`src/rtl/rv32_pkg.sv`:
```
// rv32_pkg: shared RV32 opcodes, funct3 size encodings and MEM stage FSM state
package rv32_pkg;
    localparam logic [6:0] OPC_LOAD   = 7'b0000011;
    localparam logic [6:0] OPC_STORE  = 7'b0100011;
    localparam logic [6:0] OPC_BRANCH = 7'b1100011;
    localparam logic [1:0] SZ_B = 2'b00;
    localparam logic [1:0] SZ_H = 2'b01;
    localparam logic [1:0] SZ_W = 2'b10;
    typedef enum logic [1:0] {S_IDLE, S_REQ, S_WAIT} mem_state_t;
    function automatic logic misaligned(input logic [2:0] funct3, input logic [1:0] addr);
        return (funct3[1:0] == SZ_H && addr[0]) || (funct3[1:0] == SZ_W && addr != 2'b00);
    endfunction
endpackage

```
`src/rtl/mem_align.sv`:
```
// mem_align: store lane/strobe generation and load byte/half extraction with extension
module mem_align import rv32_pkg::*; (
    input  logic [2:0]  funct3,
    input  logic [1:0]  addr,
    input  logic [31:0] store_data,
    input  logic [31:0] rdata,
    output logic [3:0]  wstrb,
    output logic [31:0] wdata,
    output logic [31:0] ldata
);
    logic [7:0]  byte_sel;
    logic [15:0] half_sel;
    // Replicate store data across lanes, pick load lanes and extend (funct3[2] selects unsigned)
    always_comb begin
        byte_sel = rdata[{addr, 3'b000} +: 8];
        half_sel = rdata[{addr[1], 4'b0000} +: 16];
        wstrb = funct3[1:0] == SZ_B ? 4'b0001 << addr :
                funct3[1:0] == SZ_H ? 4'b0011 << {addr[1], 1'b0} : 4'b1111;
        wdata = funct3[1:0] == SZ_B ? {4{store_data[7:0]}} :
                funct3[1:0] == SZ_H ? {2{store_data[15:0]}} : store_data;
        ldata = funct3[1:0] == SZ_B ? {{24{byte_sel[7] & ~funct3[2]}}, byte_sel} :
                funct3[1:0] == SZ_H ? {{16{half_sel[15] & ~funct3[2]}}, half_sel} : rdata;
    end
endmodule

```
`src/rtl/mem_stage.sv`:
```
// mem_stage: RV32 memory stage (IDLE/REQ/WAIT) with writeback register.
// Define MEM_MISALIGN_TRAP_EN to add the misalign output and trap misaligned halfword/word ops.
module mem_stage import rv32_pkg::*; #(
    parameter int DMEM_AW = 32
) (
    input  logic               clk,
    input  logic               rst_n,
    input  logic               flush,
`ifdef MEM_MISALIGN_TRAP_EN
    output logic               misalign,
`endif
    input  logic               ex_valid,
    output logic               ex_ready,
    input  logic [6:0]         ex_opcode,
    input  logic [2:0]         ex_funct3,
    input  logic [4:0]         ex_rd_addr,
    input  logic [31:0]        ex_alu_result,
    input  logic [31:0]        ex_store_data,
    output logic               dmem_req,
    output logic               dmem_we,
    output logic [DMEM_AW-1:0] dmem_addr,
    output logic [3:0]         dmem_wstrb,
    output logic [31:0]        dmem_wdata,
    input  logic               dmem_gnt,
    input  logic               dmem_rvalid,
    input  logic [31:0]        dmem_rdata,
    output logic               wb_valid,
    output logic [6:0]         wb_opcode,
    output logic [4:0]         wb_rd_addr,
    output logic [31:0]        wb_rd_data
);
    mem_state_t         state, state_n;
    logic               drop, drop_n, retire, accept, is_mem, is_load, trap;
    logic [6:0]         req_opcode;
    logic [2:0]         req_funct3;
    logic [4:0]         req_rd_addr;
    logic [DMEM_AW-1:0] req_addr;
    logic [31:0]        req_store_data, ldata;
    logic [3:0]         wstrb;

    assign accept  = ex_valid && state == S_IDLE && !flush;
    assign is_mem  = ex_opcode == OPC_LOAD || ex_opcode == OPC_STORE;
    assign is_load = req_opcode == OPC_LOAD;
`ifdef MEM_MISALIGN_TRAP_EN
    assign trap = accept && is_mem && misaligned(ex_funct3, ex_alu_result[1:0]);
`else
    assign trap = 1'b0;
`endif
    assign dmem_addr = {req_addr[DMEM_AW-1:2], 2'b00};

    mem_align u_align (
        .funct3     (req_funct3),
        .addr       (req_addr[1:0]),
        .store_data (req_store_data),
        .rdata      (dmem_rdata),
        .wstrb      (wstrb),
        .wdata      (dmem_wdata),
        .ldata      (ldata)
    );

    // Next state and handshake outputs; a load flushed after its grant waits out rvalid with drop set
    always_comb begin
        state_n    = state;
        drop_n     = drop;
        retire     = 1'b0;
        ex_ready   = state == S_IDLE;
        dmem_req   = state == S_REQ;
        dmem_we    = state == S_REQ && !is_load;
        dmem_wstrb = dmem_we ? wstrb : 4'b0000;
        case (state)
            S_IDLE: state_n = accept && is_mem && !trap ? S_REQ : S_IDLE;
            S_REQ: begin
                if (dmem_gnt && (!is_load || dmem_rvalid)) begin
                    state_n = S_IDLE;
                    retire  = !flush;
                end else if (dmem_gnt) begin
                    state_n = S_WAIT;
                    drop_n  = flush;
                end else if (flush) begin
                    state_n = S_IDLE;
                end
            end
            S_WAIT: begin
                state_n = dmem_rvalid ? S_IDLE : S_WAIT;
                retire  = dmem_rvalid && !drop && !flush;
                drop_n  = drop || flush;
            end
            default: state_n = S_IDLE;
        endcase
    end

    // FSM state and pending-drop flag
    always_ff @(posedge clk or negedge rst_n) begin
        if (!rst_n) begin
            state <= S_IDLE;
            drop  <= 1'b0;
        end else begin
            state <= state_n;
            drop  <= drop_n;
        end
    end

    // Captured op fields and the writeback entry (fields hold between pulses)
    always_ff @(posedge clk or negedge rst_n) begin
        if (!rst_n) begin
            req_opcode     <= '0;
            req_funct3     <= '0;
            req_rd_addr    <= '0;
            req_addr       <= '0;
            req_store_data <= '0;
            wb_valid       <= 1'b0;
            wb_opcode      <= '0;
            wb_rd_addr     <= '0;
            wb_rd_data     <= '0;
`ifdef MEM_MISALIGN_TRAP_EN
            misalign       <= 1'b0;
`endif
        end else begin
            wb_valid <= retire || (accept && !is_mem);
            if (accept) begin
                req_opcode     <= ex_opcode;
                req_funct3     <= ex_funct3;
                req_rd_addr    <= ex_rd_addr;
                req_addr       <= ex_alu_result[DMEM_AW-1:0];
                req_store_data <= ex_store_data;
            end
            if (accept && !is_mem) begin
                wb_opcode  <= ex_opcode;
                wb_rd_addr <= ex_rd_addr;
                wb_rd_data <= ex_alu_result;
            end else if (retire) begin
                wb_opcode  <= req_opcode;
                wb_rd_addr <= req_rd_addr;
                wb_rd_data <= is_load ? ldata : req_store_data;
            end
`ifdef MEM_MISALIGN_TRAP_EN
            misalign <= trap;
`endif
        end
    end
endmodule

```
`config.mk`:
```
export PLATFORM = asap7
export DESIGN_NAME = mem_stage
export DESIGN_NICKNAME = d
export VERILOG_FILES = /design/src/rtl/rv32_pkg.sv /design/src/rtl/mem_align.sv /design/src/rtl/mem_stage.sv
export SDC_FILE = /design/constraint.sdc
export NUM_CORES = 1
export LEC_CHECK = 0
export BUFFER_PORTS_ARGS = -buffer_cell BUFx2_ASAP7_75t_R
export CORE_ASPECT_RATIO = 1.5
export CORE_MARGIN = 0.75
export CORE_UTILIZATION = 55
export CORNER = BC
export DETAILED_ROUTE_END_ITERATION = 10
export PLACE_DENSITY = 0.83
export SYNTH_ARGS = -nofsm -noshare
export SYNTH_HDL_FRONTEND = slang
export SYNTH_SLANG_ARGS = --single-unit
```
`constraint.sdc`:
```
# times in ps, capacitances in fF
create_clock -name clk -period 260 [get_ports clk]
set_clock_uncertainty 15 [all_clocks]
set_input_delay 39 -clock clk [delete_from_list [all_inputs] [get_ports clk]]
set_output_delay 39 -clock clk [all_outputs]
set_load 1 [all_outputs]
```
# ---- After elaboration in Yosys (flattened, before gate mapping)
# Cells that the tools add are included.
dict set report word_totals {
  output_inout_bits 116
  register_bits 127
  wordCells 73
  in_bits 117
}
dict set report op_classes {
  eq_ne 9
  shifts 4
  n_bitwise 3
  muxes 25
  n_reduce_logical 21
}
# op count
set ops {}
lappend ops {{two-way mux 32 bit} 7}
lappend ops {{indexed part select 32 x 6 -> 16 bit} 1}
lappend ops {{indexed part select 32 x 6 -> 8 bit} 1}
lappend ops {{== test 7 x 2 -> 1 bit, second input constant} 2}
lappend ops {{two-way mux 7 bit} 2}
lappend ops {{two-way mux 4 bit} 3}
lappend ops {{two-way mux 5 bit} 2}
lappend ops {{logical AND 1 bit} 8}
lappend ops {{two-way mux 2 bit} 4}
lappend ops {{== test 7 x 6 -> 1 bit, second input constant} 1}
lappend ops {{case mux 2 bit (3 select lines)} 1}
lappend ops {{== test 2 x 1 -> 1 bit, second input constant} 2}
lappend ops {{zero test 1 bit} 4}
lappend ops {{zero test 2 bit} 2}
lappend ops {{logical OR 1 bit} 4}
lappend ops {{two-way mux 1 bit} 4}
lappend ops {{inequality test 4 x 2 -> 1 bit, second input constant} 1}
lappend ops {{case mux 1 bit (2 select lines)} 2}
lappend ops {{nonzero test 2 bit} 2}
lappend ops {{left shift 1 x 2 -> 4 bit, first input constant} 1}
lappend ops {{left shift 2 x 2 -> 4 bit, first input constant} 1}
lappend ops {{AND reduction 3 bit} 1}
lappend ops {{bitwise AND 1 bit} 2}
lappend ops {{== test 2 bit, second input constant} 1}
lappend ops {{3 further kinds} 3}

# ---- Longest topological paths before layout
# Gate-level depths: netlist of the first run.
dict set report logic_depth {
  word_depth 8
  mapped_depth 8
  ltp_nobuf 6
}

# ---- By module
# A second synthesis of the first run with hierarchy kept.
dict set report unflattened {
  cells_unflattened 883
  hier_area_um2 110.954
}
# mod seq_area_each_um2 n_inst cells_each area_each_um2
set modules_own_cells {}
lappend modules_own_cells {mem_stage 48.143 1 705 93.939}
lappend modules_own_cells {mem_align 0.000 1 178 17.015}

# ---- Worst setup path before layout of the first run
# Ideal clock, no wire load.
dict set report synth_path {
  path_kind {register to register}
  from {reg req_opcode[5]}
  to {reg wb_rd_data[26]}
  path_buffers 1
  setup_ps 15.3
  required_time_ps 229.7
  path_stages_with_launch 7
  path_slack_ps 25.6
  arrival_ps 204.1
  synth_period_minus_slack_ps 234.4
  cell_sequence {DFFASRHQNx1 -> AND4x1 -> AND3x4 -> AOI221x1 -> BUFx2 -> OA21x2 -> OAI22x1}
}
dict set report synth_between {
  elab_chain_cells 7
  elab_cells_between_ends 10
  cone_classes {1 x eq/ne; 5 x mux; 4 x reduce/logical}
}
# element line_no
set synth_lines {}
lappend synth_lines {{from (decl)} mem_stage.sv:34} ;# logic [6:0] req_opcode;
lappend synth_lines {{from (signal assigned)} mem_stage.sv:121} ;# req_opcode <= ex_opcode;
lappend synth_lines {{== test 7 x 2 -> 1 bit (*)} mem_stage.sv:43} ;# assign is_load = req_opcode == OPC_LOAD;
lappend synth_lines {{zero test 1 bit} mem_stage.sv:73} ;# if (dmem_gnt && (!is_load || dmem_rvalid)) begin
lappend synth_lines {{logical OR 1 bit} mem_stage.sv:73}
lappend synth_lines {{logical AND 1 bit} mem_stage.sv:73}
lappend synth_lines {{two-way mux 1 bit} mem_stage.sv:73}
lappend synth_lines {{case mux 1 bit (2 select lines)} mem_stage.sv:70} ;# case (state)
lappend synth_lines {{nonzero test 2 bit (no source line)} n/a}
lappend synth_lines {{to (signal assigned)} mem_stage.sv:130} ;# wb_rd_data <= ex_alu_result;
lappend synth_lines {{to (signal assigned)} mem_stage.sv:134} ;# wb_rd_data <= is_load ? ldata : req_store_data;
lappend synth_lines {{to (decl)} mem_stage.sv:30} ;# output logic [31:0] wb_rd_data
# Mark *: on every way between the ends. The rest lies on a longest branch, timed or not. The select of a mux whose other input is x is not followed.
# A chain may end at the register's enable or synchronous reset.

# ---- Worst setup path in the final report of the first run
dict set report layout_path {
  from {reg req_funct3[1]}
  to {out dmem_wstrb[1]}
}
dict set report layout_between {
  elab_chain_cells 4
  elab_cells_between_ends 5
  cone_classes {1 x eq/ne; 3 x mux; 1 x reduce/logical}
}
# element line_no
set layout_lines {}
lappend layout_lines {{from (decl)} mem_stage.sv:35} ;# logic [2:0] req_funct3;
lappend layout_lines {{from (signal assigned)} mem_stage.sv:122} ;# req_funct3 <= ex_funct3;
lappend layout_lines {{== test 2 x 1 -> 1 bit} mem_align.sv:18} ;# funct3[1:0] == SZ_H ? 4'b0011 << {addr[1], 1'b0} : 4'b1111;
lappend layout_lines {{two-way mux 4 bit} mem_align.sv:18}
lappend layout_lines {{two-way mux 4 bit (*)} mem_align.sv:17} ;# wstrb = funct3[1:0] == SZ_B ? 4'b0001 << addr :
lappend layout_lines {{two-way mux 4 bit (*)} mem_stage.sv:69} ;# dmem_wstrb = dmem_we ? wstrb : 4'b0000;
lappend layout_lines {{to (decl)} mem_stage.sv:22} ;# output logic [3:0] dmem_wstrb,
# Mark *: on every way between the ends. The rest lies on a longest branch, timed or not.

==> results of run 1 <==
==> cells by family (layout without fill, tap and decap cells) <==
logic type,after synthesis,after routing,share of synthesized area
other,2,129,0.000775
flip-flops,127,127,0.426
AO/OA/AOI/OAI,290,291,0.279
AND/OR/NAND/NOR,209,209,0.166
buffers and inverters,258,676,0.127
==> Yosys cell counts (5+ instances only) <==
master       instances  area, um^2
INVx1              154        6.74
AO21x1             134        11.7
DFFASRHQNx1        127        48.1
BUFx2              100        7.29
AND2x2              84        7.35
OA21x2              56        5.72
NAND2x1             40        3.50
OA211x2             40        4.67
NOR2x1              33        2.89
OAI22x1             16        2.33
OR3x1               16        1.40
AND3x1              11       0.962
AND4x1              10        1.02
AO32x1              10        1.17
OR4x1               10        1.02
AO222x2              9        1.57
AO221x1              7        1.02
AOI22x1              6       0.875
OA31x2               5        1.09
==> cell usage in the layout, fill, tap and decap left out, types with 3 or more instances in the layout <==
| cell type | n |
|---|---|
| BUFx2 | 429 |
| INVx1 | 152 |
| AO21x1 | 134 |
| DFFASRHQNx1 | 127 |
| TIEHIx1 | 127 |
| AND2x2 | 84 |
| OA21x2 | 56 |
| BUFx3 | 44 |
| OA211x2 | 40 |
| NAND2x1 | 36 |
| NOR2x1 | 33 |
| BUFx10 | 17 |
| OR3x1 | 16 |
| OAI22x1 | 16 |
| BUFx6f | 13 |
| AND4x1 | 10 |
| AO32x1 | 10 |
| AND3x1 | 9 |
| AO222x2 | 9 |
| OR4x1 | 8 |
| AO221x1 | 7 |
| AOI22x1 | 6 |
| OA31x2 | 6 |
| NAND2x2 | 4 |
| INVx3 | 4 |
| INVx5 | 4 |
| INVx4 | 3 |
| BUFx12 | 3 |
==> report_power, final <==
group	switching, mW	internal [mW]	total (mW)
logic	0.399	0.439	0.838
clock network	0.332	0.500	0.833
registers	0.0590	0.720	0.779
total	0.791	1.66	2.45
==> sequential cells by signal, indices dropped and copies added (netlist names) <==
register / count
drop: 1
req_addr: 32
req_funct3: 3
req_opcode: 7
req_rd_addr: 5
req_store_data: 32
state: 2
wb_opcode: 7
wb_rd_addr: 5
wb_rd_data: 32
wb_valid: 1
==> critical path, stage by stage, from the launching register on <==
cell	delay, ps
DFFASRHQNx1	51
BUFx10	24
AND3x2	30
OA21x2	20
NOR2x1	7
BUFx2	15
==> timing repair <==
item                                    4_1_cts  5_1_grt
endpoints found under the setup margin       22       36
setup buffers                                12        8
resized for setup                            21        9
hold buffers                                206        3
pin swaps                                     3        5
gates cloned                                  3        1
hold endpoints to repair                    167        3
==> final cells by class <==
cell class                 count  share of cell area
clock buffer                  22              0.0280
timing repair buffer         489               0.237
sequential                   127               0.305
inverter                     155              0.0433
tie                          129              0.0357
tap                          128              0.0236
multi-input combinational    500               0.322
clock inverter                10             0.00563
==> metal layers <==
layer / part of all wire / vias to the layer above / global-route usage / wire length [um]
M2: 0.29 / 5623 / 0.347 / 989
M7: 0 / - / 0 / 0
M5: 0.047 / 0 / 0.0571 / 162
M4: 0.14 / 167 / 0.0392 / 493
M6: 0 / 0 / 0 / 0
M3: 0.52 / 1166 / 0.355 / 1790
M1: - / 3848 / - / -
==> through the flow <==
stage | utilization | power, mW | hold slack [ps]
global route | 0.784 | 2.51 | 0.0198
global placement | 0.667 | 1.48 | 32.5
floorplan | - | 1.28 | 7.10
finish | 0.784 | 2.45 | -0.594
CTS | 0.777 | 2.42 | 0.0623
detailed placement | 0.667 | 1.49 | 32.8
==> worst paths after layout <==
check,from,to,slack (ps),cells after the start
setup / recovery,req_funct3[1],dmem_wstrb[1],-11,5
hold / removal,rst_n,req_store_data[2],-0.6,4
setup reg to reg,req_opcode[2],wb_rd_data[21],-2,8
hold reg to reg,req_store_data[20],wb_rd_data[20],32,2
max in group asynchronous,rst_n,wb_opcode[3],165,4
min in group clk,ex_alu_result[13],wb_rd_data[13],2,4
==> impl_results.rst, run 1 <==
.. list-table::
   :header-rows: 1

   * - Metric
     - Value
   * - Status
     - finished, violations left
   * - Failing checks
     - hold timing, setup timing
   * - Worst slack on hold paths
     - -0.594 ps
   * - Die X
     - 13.2 um
   * - Worst setup EP type
     - output pin
   * - Kind of start point of the critical path
     - flip-flop
   * - Post-detailed-route DRC marker count
     - 0
   * - Worst slack after detailed placement
     - 26.9 ps
   * - Number of antenna diodes
     - 0
   * - Combined area of all synthesized cells
     - 113 um^2
   * - Maximum clock insertion buffer count
     - 2
   * - Insertion delay of the later-clocked pin in the worst-skew pair
     - 67 ps
   * - Total leakage power
     - 83.7 nW
   * - Number of filler cells placed in the layout
     - 896
   * - Max-capacitance violation count
     - 0
   * - Post-Synthesis Cells
     - 886
   * - Worst Tran Pin Value
     - 141 ps
   * - Fraction of layout instances using a drive strength above 1
     - 0.513
   * - Count of final setup violators
     - 26
   * - Cell area after placement
     - 134 um^2
   * - Worst rel slew slack
     - 0.560
   * - Via Count
     - 10,800
   * - RSZ-0062 raised after global routing
     - true
   * - Area overhead of the layout relative to synthesis
     - 39.9%
   * - Worst hold-check path type
     - in -> async
   * - Final hold violation count
     - 5
   * - Number of iterations in the first detailed-routing pass
     - 4
   * - Total CTS buffers
     - 17
   * - Clk pin slew, worst setup/hold paths
     - 12 ps
   * - Smallest setup slack after layout
     - -10.9 ps
   * - Number of standard-cell rows in the floorplan
     - 64
   * - Number of distinct library cell variants in the gate-level netlist after synthesis
     - 33
   * - Area of the core region
     - 202 um^2
   * - First DRT Iteration DRCs
     - 250
   * - Peak Freq
     - 3.69 GHz
   * - Sequential fraction of the synthesis area
     - 0.426
   * - Io pins
     - 233
   * - Mean cell area of the mapped netlist
     - 0.127 um^2
   * - Total power density per cell area
     - 15,500 mW/mm^2
   * - Number of global-route vias before repair
     - 9,939
   * - Average routed wire per standard cell
     - 2.20 um
   * - Height of the die
     - 19.0 um
   * - Required time at the endpoint of the critical path
     - 206 ps
   * - TritonCTS clock tree
     - built
   * - Worst supply voltage drop on vdd
     - 6.72 mV
   * - Number of levels the H-tree was split into
     - 4
   * - Yosys warning count
     - 1
   * - Die Outline Area
     - 251 um^2
   * - Starting utilization of the core area
     - 0.560
   * - Cell at the root of the clock tree
     - BUFx4
   * - Number of port buffers
     - 230
   * - Largest net degree at the start of global routing
     - 43
   * - Multi-input logic area
     - 50.8 um^2
   * - Final clock period utilization by the worst path
     - 1.04
   * - First-pass GRT wire length
     - 5170 um
   * - Placer congestion estimate
     - 0.632
   * - Storage cell area
     - 48.1 um^2
   * - Crit-path max FO
     - 13
   * - Type of the worst setup path
     - reg -> out
   * - DRT antenna net count
     - 0
   * - Dpl hpwl
     - 2280 um
   * - Number of pins exceeding their max-slew limit in the final report
     - 0
   * - Overall global routing resource usage
     - 0.164
   * - Post-route minimum period
     - 271 ps
   * - Post-detailed-route via-to-cell ratio
     - 6.93
   * - Async set-or-reset flop fraction in the synthesized netlist
     - 1.00
   * - Predominant post-synthesis flop cell
     - DFFASRHQNx1
   * - Setup TNS
     - -164 ps
   * - Number of clock sinks
     - 127
   * - Number of cells in the design after placement
     - 1,296
   * - Post-route design area
     - 158 um^2
   * - Nets
     - 1,536
   * - Total overflow reported by the global router
     - 0
   * - Register bit count reported by yosys
     - 127
   * - Non-filler instance count after layout
     - 1,560
   * - Worst path arrival time
     - 217 ps
   * - Final Routed Wirelength
     - 3440 um
Note: power is estimated with default switching activity, not from simulation.
==> run 2: changes to the inputs <==
--- a/config.mk
+++ b/config.mk
@@ -5,13 +5,15 @@
 export SDC_FILE = /design/constraint.sdc
 export NUM_CORES = 1
 export LEC_CHECK = 0
+export ABC_AREA = 1
 export BUFFER_PORTS_ARGS = -buffer_cell BUFx2_ASAP7_75t_R
 export CORE_ASPECT_RATIO = 1.5
 export CORE_MARGIN = 0.75
 export CORE_UTILIZATION = 55
 export CORNER = BC
 export DETAILED_ROUTE_END_ITERATION = 10
-export PLACE_DENSITY = 0.83
+export GPL_ROUTABILITY_DRIVEN = 0
+export PLACE_DENSITY = 0.82
 export SYNTH_ARGS = -nofsm -noshare
 export SYNTH_HDL_FRONTEND = slang
 export SYNTH_SLANG_ARGS = --single-unit
==> run 2 against run 1 <==
Count of clock-buffer cells in the layout stayed put. Routed wire length increased by 5.8%. Largest power group unchanged. Cell count grew 12%. Cell area grew 13%. Synthesized cell count up 17%. Critical path depth rose by 4. The run ends with setup timing unresolved. Largest cell class unchanged. Core utilization is 2.2 points lower. Sequential power grew 2%.
==> impl_results.rst, run 2 <==
.. list-table::
   :header-rows: 1

   * - Metric
     - Value
   * - Kind of start point of the critical path
     - flip-flop (unchanged)
   * - Number of instances on the worst hold path
     - 5
   * - Synth top area cells
     - DFFASRHQNx1, NOR2x1, AOI21x1, AO21x1, NAND3x1 (was DFFASRHQNx1, AO21x1, AND2x2, BUFx2, INVx1)
   * - Combined area of all synthesized cells
     - 131 um^2 (was 113 um^2)
   * - Non-filler instance count after layout
     - 1,752 (was 1,560)
   * - Yosys top cell area share
     - 0.369 (was 0.426)
   * - Post-route minimum period
     - 265 ps (was 271 ps)
   * - Failing checks
     - setup timing (was hold timing, setup timing)
   * - Cell at the root of the clock tree
     - BUFx4 (unchanged)
   * - Insertion delay of the later-clocked pin in the worst-skew pair
     - 63 ps (was 67 ps)
   * - TritonCTS clock tree
     - built (unchanged)
   * - Gate family responsible for the most delay along the worst path
     - simple AND/OR/NAND/NOR gates (was flip-flops)
   * - DRT antenna net count
     - 0 (unchanged)
   * - Launch instance of the worst min-delay path
     - ex_alu_result[3]
   * - Post-detailed-route DRC marker count
     - 0 (unchanged)
   * - Switching component of the power
     - 969 uW (was 791 uW)
   * - Worst rel slew slack
     - 0.569 (was 0.560)
   * - Slowest cell on the critical path
     - DFFASRHQNx1 (unchanged)
   * - Die Outline Area
     - 287 um^2 (was 251 um^2)
   * - Number of iterations in the first detailed-routing pass
     - 6 (was 4)
   * - Number of cells in the design after placement
     - 1,456 (was 1,296)
   * - Worst Tran Pin Value
     - 138 ps (was 141 ps)
   * - Sw frac
     - 0.361 (was 0.323)
   * - Post-route design area
     - 178 um^2 (was 158 um^2)
   * - Predominant post-synthesis flop cell
     - DFFASRHQNx1 (unchanged)
   * - Io pins
     - 233 (unchanged)
   * - Type of the worst setup path
     - reg -> reg (was reg -> out)
   * - Register share of total power
     - 0.296 (was 0.318)
   * - Most common library cell in the layout ignoring fill and taps
     - BUFx2 (unchanged)
   * - Smallest setup slack after layout
     - -4.55 ps (was -10.9 ps)
   * - Reg-to-reg slack, setup
     - -5 ps (was -2 ps)
   * - Worst-case reg-to-reg path depth
     - 9 (was 8)
   * - First DRT Iteration DRCs
     - 313 (was 250)
   * - Worst hold-check path type
     - in -> reg (was in -> async)
   * - Maximum clock insertion buffer count
     - 2 (unchanged)
   * - Total leakage power
     - 90.9 nW (was 83.7 nW)
   * - Area fraction in and, or, nand and nor cells after synthesis
     - 0.257 (was 0.166)
   * - Area overhead of the layout relative to synthesis
     - 36.2% (was 39.9%)
   * - Largest stage delay on the critical path
     - 46 ps (was 51 ps)
   * - Final Routed Wirelength
     - 3640 um (was 3440 um)
   * - Dpl hpwl
     - 2430 um (was 2280 um)
   * - Crit-path max FO
     - 36 (was 13)
   * - Count of final setup violators
     - 10 (was 26)
   * - Height of the die
     - 20.4 um (was 19.0 um)
   * - RSZ-0062 raised after global routing
     - true (unchanged)
   * - Number of levels the H-tree was split into
     - 4 (unchanged)
   * - Number of distinct library cell variants in the gate-level netlist after synthesis
     - 26 (was 33)
   * - Cell area after placement
     - 152 um^2 (was 134 um^2)
   * - Worst slack after detailed placement
     - 25.6 ps (was 26.9 ps)
   * - Setup TNS
     - -23.8 ps (was -164 ps)
   * - Status
     - finished, violations left (unchanged)
   * - Library cell occupying the most area in the post-synthesis netlist
     - DFFASRHQNx1 (unchanged)
   * - Worst slack on hold paths
     - 1.48 ps (was -0.594 ps)
   * - Endpoint, Worst Hold
     - wb_rd_data[3]
   * - Number of port buffers
     - 230 (unchanged)
   * - Number of pins exceeding their max-slew limit in the final report
     - 0 (unchanged)
   * - Most frequently used cell type in the post-synthesis netlist
     - INVx1 (unchanged)
   * - Tot Pwr
     - 2.69 mW (was 2.45 mW)
   * - Most frequent cells in the layout
     - BUFx2, INVx1, DFFASRHQNx1, TIEHIx1, NOR2x1 (was BUFx2, INVx1, AO21x1)
   * - Starting utilization of the core area
     - 0.559 (was 0.560)
   * - Nets
     - 1,718 (was 1,536)
   * - Async set-or-reset flop fraction in the synthesized netlist
     - 1.00 (unchanged)
   * - Number of antenna diodes
     - 0 (unchanged)
   * - Largest registers
     - req_addr (32), req_store_data (32), wb_rd_data (32) (unchanged)
   * - Clock network power share
     - 0.311 (was 0.340)
   * - Post-synthesis share of cell area spent on full adders, half adders and majority gates
     - 0 (unchanged)
   * - Worst path arrival time
     - 304 ps (was 217 ps)
   * - Peak Freq
     - 3.78 GHz (was 3.69 GHz)
   * - Overall global routing resource usage
     - 0.156 (was 0.164)
   * - Die X
     - 14.1 um (was 13.2 um)
   * - Yosys warning count
     - 1 (unchanged)
   * - Sequential fraction of the synthesis area
     - 0.369 (was 0.426)
   * - Total power density per cell area
     - 15,100 mW/mm^2 (was 15,500 mW/mm^2)
   * - Fraction of layout instances using a drive strength above 1
     - 0.384 (was 0.513)
   * - Main combinational cell family by area after synthesis
     - simple AND/OR/NAND/NOR gates (was compound AO/OA/AOI/OAI gates)
   * - Final hold violation count
     - 0 (was 5)
   * - Average routed wire per standard cell
     - 2.07 um (was 2.20 um)
   * - Internal power
     - 1.72 mW (was 1.66 mW)
   * - Largest net degree at the start of global routing
     - 42 (was 43)
   * - Via Count
     - 11,700 (was 10,800)
   * - Max-capacitance violation count
     - 0 (unchanged)
   * - Terminus of the critical flop-to-flop path
     - wb_rd_data[4] (was wb_rd_data[21])
   * - Share of power burned in combinational logic
     - 0.392 (was 0.342)
   * - Worst supply voltage drop on vdd
     - 5.06 mV (was 6.72 mV)
   * - Final Util
     - 0.762 (was 0.784)
   * - Post-synthesis xor/xnor area fraction
     - 0 (unchanged)
   * - Post-Synthesis Cells
     - 1,040 (was 886)
   * - Critical Path, Cell by Cell
     - BUFx3, AND2x2, NAND2x2, NOR2x2, AOI21x1, OAI21x1, BUFx6f, NAND3x1, OAI21x1 (was BUFx10, AND3x2, OA21x2, NOR2x1, BUFx2)
   * - Required time at the endpoint of the critical path
     - 300 ps (was 206 ps)
   * - Cell seen most often among critical-path stages
     - OAI21x1
   * - Number of global-route vias before repair
     - 10,900 (was 9,939)
   * - Final clock period utilization by the worst path
     - 1.02 (was 1.04)
   * - Number of filler cells placed in the layout
     - 1,067 (was 896)
   * - Number of clock sinks
     - 127 (unchanged)
   * - Count of buffer and inverter cells on the critical path
     - 2 (unchanged)
   * - Area of the core region
     - 233 um^2 (was 202 um^2)
   * - Worst setup EP type
     - flip-flop (was output pin)
   * - Worst r2r src
     - req_opcode[5] (was req_opcode[2])
   * - Total overflow reported by the global router
     - 0 (unchanged)
   * - Clk pin slew, worst setup/hold paths
     - 11 ps (was 12 ps)
   * - Compound-cell area share of the yosys netlist
     - 0.253 (was 0.279)
   * - Mean cell area of the mapped netlist
     - 0.126 um^2 (was 0.127 um^2)
   * - Register bit count reported by yosys
     - 127 (unchanged)
   * - Number of standard-cell rows in the floorplan
     - 69 (was 64)
   * - Top cells by count, synth
     - INVx1, DFFASRHQNx1, NOR2x1, AO21x1, BUFx2 (was INVx1, AO21x1, DFFASRHQNx1, BUFx2, AND2x2)
   * - Post-detailed-route via-to-cell ratio
     - 6.70 (was 6.93)
   * - First-pass GRT wire length
     - 5580 um (was 5170 um)
   * - Total CTS buffers
     - 17 (unchanged)
==> run 2: changes by cell type after synthesis, moves of 33 or more <==
cell	change
AND2x2	-72
AND3x1	+35
AOI21x1	+85
NAND2x1	+33
NAND3x1	+57
NOR2x1	+94
OA211x2	-39
OAI21x1	+73
==> run 2: cell families (layout without fill, tap and decap cells) <==
family / after synthesis / after routing
DFF: 127 / 127
buffers and inverters: 268 / 715
and+or+nand+nor: 330 / 330
AOI/OAI and AO/OA: 313 / 313
other: 2 / 129
==> run 2: worst max-delay path by stage <==
stage	from	to	depth (start not counted)
2_1_floorplan	req_opcode[0]	dmem_wstrb[1]	5
5_1_grt	req_opcode[3]	dmem_wstrb[1]	6
3_5_place_dp	flush	wb_rd_data[3]	9
3_3_place_gp	flush	wb_rd_data[3]	9
6_report	req_opcode[5]	wb_rd_data[4]	9
4_1_cts	req_funct3[0]	dmem_wstrb[2]	6
==> run 2: per-layer routing <==
layer  track usage  wire length (um)
M7               0                 0
M6               0                 0
M5          0.0499               167
M4          0.0407               474
M3           0.341              1920
M2           0.325              1070
==> run 2: power by group through the flow <==
stage | Combinational [mW] | Sequential [mW] | Clock (mW)
after floorplan | 0.659 | 0.799 | 0
after global placement | 0.864 | 0.810 | 0
after detailed placement | 0.870 | 0.812 | 0
after CTS | 1.02 | 0.794 | 0.834
after global routing | 1.09 | 0.801 | 0.860
final | 1.05 | 0.796 | 0.836
==> run 2: layout make-up <==
class                      count  area [um^2]  share of cell area
clock buffer                  22         4.42              0.0249
clock inverter                10        0.889             0.00500
inverter                     156         7.00              0.0394
multi-input combinational    643         66.9               0.377
sequential                   127         48.1               0.271
tap                          138         4.02              0.0226
tie                          129         5.64              0.0317
timing repair buffer         527         40.7               0.229
==> run 2: worst min-delay path: cells and delay by family <==
family,cells,cell delay [ps]
buf+inv,2,24
simple gates,1,13
compound gates,2,14
==> run 2: timing repair <==
| action | CTS | global route |
|---|---|---|
| resized for setup | 27 | 12 |
| hold endpoints to repair | 160 | 1 |
| hold buffers | 241 | 1 |
| endpoints found under the setup margin | 28 | 16 |
| cloned | 2 | 1 |
| setup buffers | 16 | 3 |
| pin swaps | 3 | 1 |
==> run 3: changes to the inputs <==
--- a/config.mk
+++ b/config.mk
@@ -8,12 +8,13 @@
 export ABC_AREA = 1
 export BUFFER_PORTS_ARGS = -buffer_cell BUFx2_ASAP7_75t_R
 export CORE_ASPECT_RATIO = 1.5
-export CORE_MARGIN = 0.75
-export CORE_UTILIZATION = 55
+export CORE_MARGIN = 1
+export CORE_UTILIZATION = 40
 export CORNER = BC
 export DETAILED_ROUTE_END_ITERATION = 10
 export GPL_ROUTABILITY_DRIVEN = 0
-export PLACE_DENSITY = 0.82
 export SYNTH_ARGS = -nofsm -noshare
 export SYNTH_HDL_FRONTEND = slang
+export SYNTH_HIERARCHICAL = 1
+export SYNTH_MINIMUM_KEEP_SIZE = 0
 export SYNTH_SLANG_ARGS = --single-unit
==> run 3 against run 2 <==
Core utilization decreased by 22 points. Sequential share of layout area fell by 2.3 points. Maximum frequency is 3.8% lower. Total power is 18% higher. Sequential power up 1%. Cell area rose by 9.1%. The flow still finishes with violations (setup timing). First-iteration DRC count decreased by 45%. Clock power increased by 34%. Count of clock-buffer cells in the layout increased by 4. Sequential cell count unchanged. Die area rose by 56%. Routed wire length up 17%.
==> impl_results.rst, run 3 <==
.. list-table::
   :header-rows: 1

   * - Metric
     - Value
   * - Total power density per cell area
     - 16,400 mW/mm^2 (was 15,100 mW/mm^2)
   * - Worst supply voltage drop on vdd
     - 8.11 mV (was 5.06 mV)
   * - Gate family responsible for the most delay along the worst path
     - buffers and inverters (was simple AND/OR/NAND/NOR gates)
   * - Post-synthesis share of cell area spent on full adders, half adders and majority gates
     - 0 (unchanged)
   * - Worst-case reg-to-reg path depth
     - 15 (was 9)
   * - Register bit count reported by yosys
     - 127 (unchanged)
   * - Kind of start point of the critical path
     - flip-flop (unchanged)
   * - Largest net degree at the start of global routing
     - 46 (was 42)
   * - Post-synthesis xor/xnor area fraction
     - 0 (unchanged)
   * - Fraction of layout instances using a drive strength above 1
     - 0.384 (about the same)
   * - Post-Synthesis Cells
     - 1,162 (was 1,040)
   * - Area overhead of the layout relative to synthesis
     - 33.0% (was 36.2%)
   * - Launch instance of the worst min-delay path
     - ex_alu_result[28] (was ex_alu_result[3])
   * - Io pins
     - 233 (unchanged)
   * - Number of pins exceeding their max-slew limit in the final report
     - 0 (unchanged)
   * - Sequential fraction of the synthesis area
     - 0.330 (was 0.369)
   * - Slowest cell on the critical path
     - DFFASRHQNx1 (unchanged)
   * - Smallest setup slack after layout
     - -15.1 ps (was -4.55 ps)
   * - Dpl hpwl
     - 3170 um (was 2430 um)
   * - Worst hold-check path type
     - in -> reg (unchanged)
   * - Number of global-route vias before repair
     - 11,400 (was 10,900)
   * - Worst Tran Pin Value
     - 121 ps (was 138 ps)
   * - Most common library cell in the layout ignoring fill and taps
     - BUFx2 (unchanged)
   * - Required time at the endpoint of the critical path
     - 206 ps (was 300 ps)
   * - Maximum clock insertion buffer count
     - 2 (unchanged)
   * - Total CTS buffers
     - 17 (unchanged)
   * - Clk pin slew, worst setup/hold paths
     - 10 ps (was 11 ps)
   * - Number of distinct library cell variants in the gate-level netlist after synthesis
     - 31 (was 26)
   * - Top cells by count, synth
     - INVx1, DFFASRHQNx1, OAI21x1, NAND2x1, AO21x1 (was INVx1, DFFASRHQNx1, NOR2x1, AO21x1, BUFx2)
   * - Die X
     - 17.6 um (was 14.1 um)
   * - Main combinational cell family by area after synthesis
     - simple AND/OR/NAND/NOR gates (unchanged)
   * - Final Routed Wirelength
     - 4240 um (was 3640 um)
   * - Peak Freq
     - 3.63 GHz (was 3.78 GHz)
   * - Number of antenna diodes
     - 0 (unchanged)
   * - Async set-or-reset flop fraction in the synthesized netlist
     - 1.00 (unchanged)
   * - Mean cell area of the mapped netlist
     - 0.125 um^2 (was 0.126 um^2)
   * - Type of the worst setup path
     - reg -> out (was reg -> reg)
   * - Number of standard-cell rows in the floorplan
     - 86 (was 69)
   * - Number of levels the H-tree was split into
     - 4 (unchanged)
   * - Number of iterations in the first detailed-routing pass
     - 7 (was 6)
   * - Worst path arrival time
     - 221 ps (was 304 ps)
   * - Yosys top cell area share
     - 0.330 (was 0.369)
   * - Post-detailed-route via-to-cell ratio
     - 6.35 (was 6.70)
   * - Total leakage power
     - 103 nW (was 90.9 nW)
   * - Average routed wire per standard cell
     - 2.26 um (was 2.07 um)
   * - Number of port buffers
     - 230 (unchanged)
   * - TritonCTS clock tree
     - built (unchanged)
   * - Terminus of the critical flop-to-flop path
     - wb_rd_data[28] (was wb_rd_data[4])
   * - Synth top area cells
     - DFFASRHQNx1, OAI21x1, NAND2x1, AOI21x1, AO21x1 (was DFFASRHQNx1, NOR2x1, AOI21x1, AO21x1, NAND3x1)
   * - Area of the core region
     - 361 um^2 (was 233 um^2)
   * - Worst r2r src
     - req_funct3[1] (was req_opcode[5])
   * - Cell at the root of the clock tree
     - BUFx8 (was BUFx4)
   * - Predominant post-synthesis flop cell
     - DFFASRHQNx1 (unchanged)
   * - Max-capacitance violation count
     - 0 (unchanged)
   * - First-pass GRT wire length
     - 6320 um (was 5580 um)
   * - Area fraction in and, or, nand and nor cells after synthesis
     - 0.296 (was 0.257)
   * - Count of buffer and inverter cells on the critical path
     - 4 (was 2)
   * - Starting utilization of the core area
     - 0.404 (was 0.559)
   * - Reg-to-reg slack, setup
     - -15 ps (was -5 ps)
   * - Compound-cell area share of the yosys netlist
     - 0.240 (was 0.253)
   * - RSZ-0062 raised after global routing
     - true (unchanged)
   * - Library cell occupying the most area in the post-synthesis netlist
     - DFFASRHQNx1 (unchanged)
   * - Insertion delay of the later-clocked pin in the worst-skew pair
     - 62 ps (was 63 ps)
   * - DRT antenna net count
     - 0 (unchanged)
   * - Overall global routing resource usage
     - 0.115 (was 0.156)
   * - Total overflow reported by the global router
     - 0 (unchanged)
   * - Number of instances on the worst hold path
     - 6 (was 5)
   * - Nets
     - 1,810 (was 1,718)
   * - Combined area of all synthesized cells
     - 146 um^2 (was 131 um^2)
   * - Worst slack after detailed placement
     - -4.67 ps (was 25.6 ps)
   * - Largest registers
     - req_addr (32), req_store_data (32), wb_rd_data (32) (unchanged)
   * - Crit-path max FO
     - 3 (was 36)
   * - Final clock period utilization by the worst path
     - 1.06 (was 1.02)
   * - Yosys warning count
     - 33 (was 1)
   * - Final hold violation count
     - 0 (unchanged)
   * - Endpoint, Worst Hold
     - wb_rd_data[28] (was wb_rd_data[3])
   * - Die Outline Area
     - 446 um^2 (was 287 um^2)
   * - Most frequent cells in the layout
     - BUFx2, INVx1, DFFASRHQNx1, TIEHIx1, OAI21x1 (was BUFx2, INVx1, DFFASRHQNx1, TIEHIx1, NOR2x1)
   * - Most frequently used cell type in the post-synthesis netlist
     - INVx1 (unchanged)
   * - Critical Path, Cell by Cell
     - INVx2, NOR2x2, BUFx6f, AO21x1, INVx1, AO21x1, AND3x1, BUFx3 (was BUFx3, AND2x2, NAND2x2, NOR2x2, AOI21x1, OAI21x1, BUFx6f, NAND3x1, OAI21x1)
   * - Number of clock sinks
     - 127 (unchanged)
   * - Worst setup EP type
     - output pin (was flip-flop)
   * - Height of the die
     - 25.4 um (was 20.4 um)
   * - Via Count
     - 11,900 (was 11,700)
   * - Setup TNS
     - -394 ps (was -23.8 ps)
   * - Largest stage delay on the critical path
     - 44 ps (was 46 ps)
   * - Status
     - finished, violations left (unchanged)
   * - Failing checks
     - setup timing (unchanged)
   * - First DRT Iteration DRCs
     - 173 (was 313)
   * - Worst rel slew slack
     - 0.621 (was 0.569)
   * - Count of final setup violators
     - 55 (was 10)
   * - Cell seen most often among critical-path stages
     - AO21x1 (was OAI21x1)
   * - Post-route minimum period
     - 275 ps (was 265 ps)
   * - Post-detailed-route DRC marker count
     - 0 (unchanged)
## run 3: worst register-to-register path, stage delays in order (launching register included)
cell         delay, ps
DFFASRHQNx1         44
INVx2               15
NOR2x2              14
BUFx6f              16
BUFx6f              14
BUFx6f              12
OAI21x1             11
BUFx6f              19
BUFx12f             17
OAI21x1             10
INVx1               10
NOR3x1              12
OAI21x1             12
NAND2x1             15
OAI21x1             13
NAND2x2              9
## run 3: stage by stage
step           cells  utilization  power [mW]  hold slack [ps]  cell area, um^2
2_1_floorplan   1289            -        1.66             7.10              151
4_1_cts         1868        0.533        3.17           0.0245              192
6_report        1877        0.537        3.18             1.93              194
5_1_grt         1877        0.537        3.28            0.148              194
3_3_place_gp    1618        0.465        1.92             23.7              168
3_5_place_dp    1618        0.465        1.92             23.8              168
## run 3: cell families (layout without fill, tap and decap cells)
family                 Yosys count  in the layout
other                            2            129
DFF                            127            127
buffers and inverters          313            728
and+or+nand+nor                396            397
AOI/OAI and AO/OA              324            324
## run 3: report_power, final
group | internal [mW] | switching [mW] | total, mW
logic | 0.550 | 0.702 | 1.25
registers | 0.725 | 0.0814 | 0.807
clock network | 0.752 | 0.369 | 1.12
## run 3: timing repair
action,CTS,global route
gates resized for setup,29,19
cloned,4,2
setup endpoints to repair,46,55
endpoints found under the hold margin,157,6
hold buffers,198,6
pin swaps,3,28
setup buffers,21,3
## run 3: worst max path at each step
stage                      to  slack [ps]  cells after the start           from
6_report        dmem_wstrb[3]         -15                      8  req_funct3[1]
4_1_cts         dmem_wstrb[3]         -16                      8  req_funct3[1]
3_3_place_gp   wb_rd_data[28]          -3                     12  req_funct3[1]
5_1_grt        wb_rd_data[28]         -20                     15  req_funct3[1]
3_5_place_dp   wb_rd_data[24]          -5                     12  req_funct3[1]
2_1_floorplan  wb_rd_data[12]          19                     14    req_addr[1]
## run 3: routing by layer
metal	GRT usage	routed length, um	vias to the layer above
M1	-	-	4559
M2	0.234	1430	6520
M3	0.249	2240	674
M4	0.0359	360	161
M5	0.0404	207	0
M6	0	0	0
M7	0	0	-
## run 3: cell type report
type / count / area (um^2)
Fill cell: 2000 / 167
Multi-Input combinational cell: 721 / 78.6
Sequential cell: 127 / 48.1
Timing Repair Buffer: 509 / 40.6
Inverter: 188 / 8.57
Clock buffer: 26 / 6.81
Tie cell: 129 / 5.64
Tap cell: 172 / 5.02
Clock inverter: 5 / 0.481
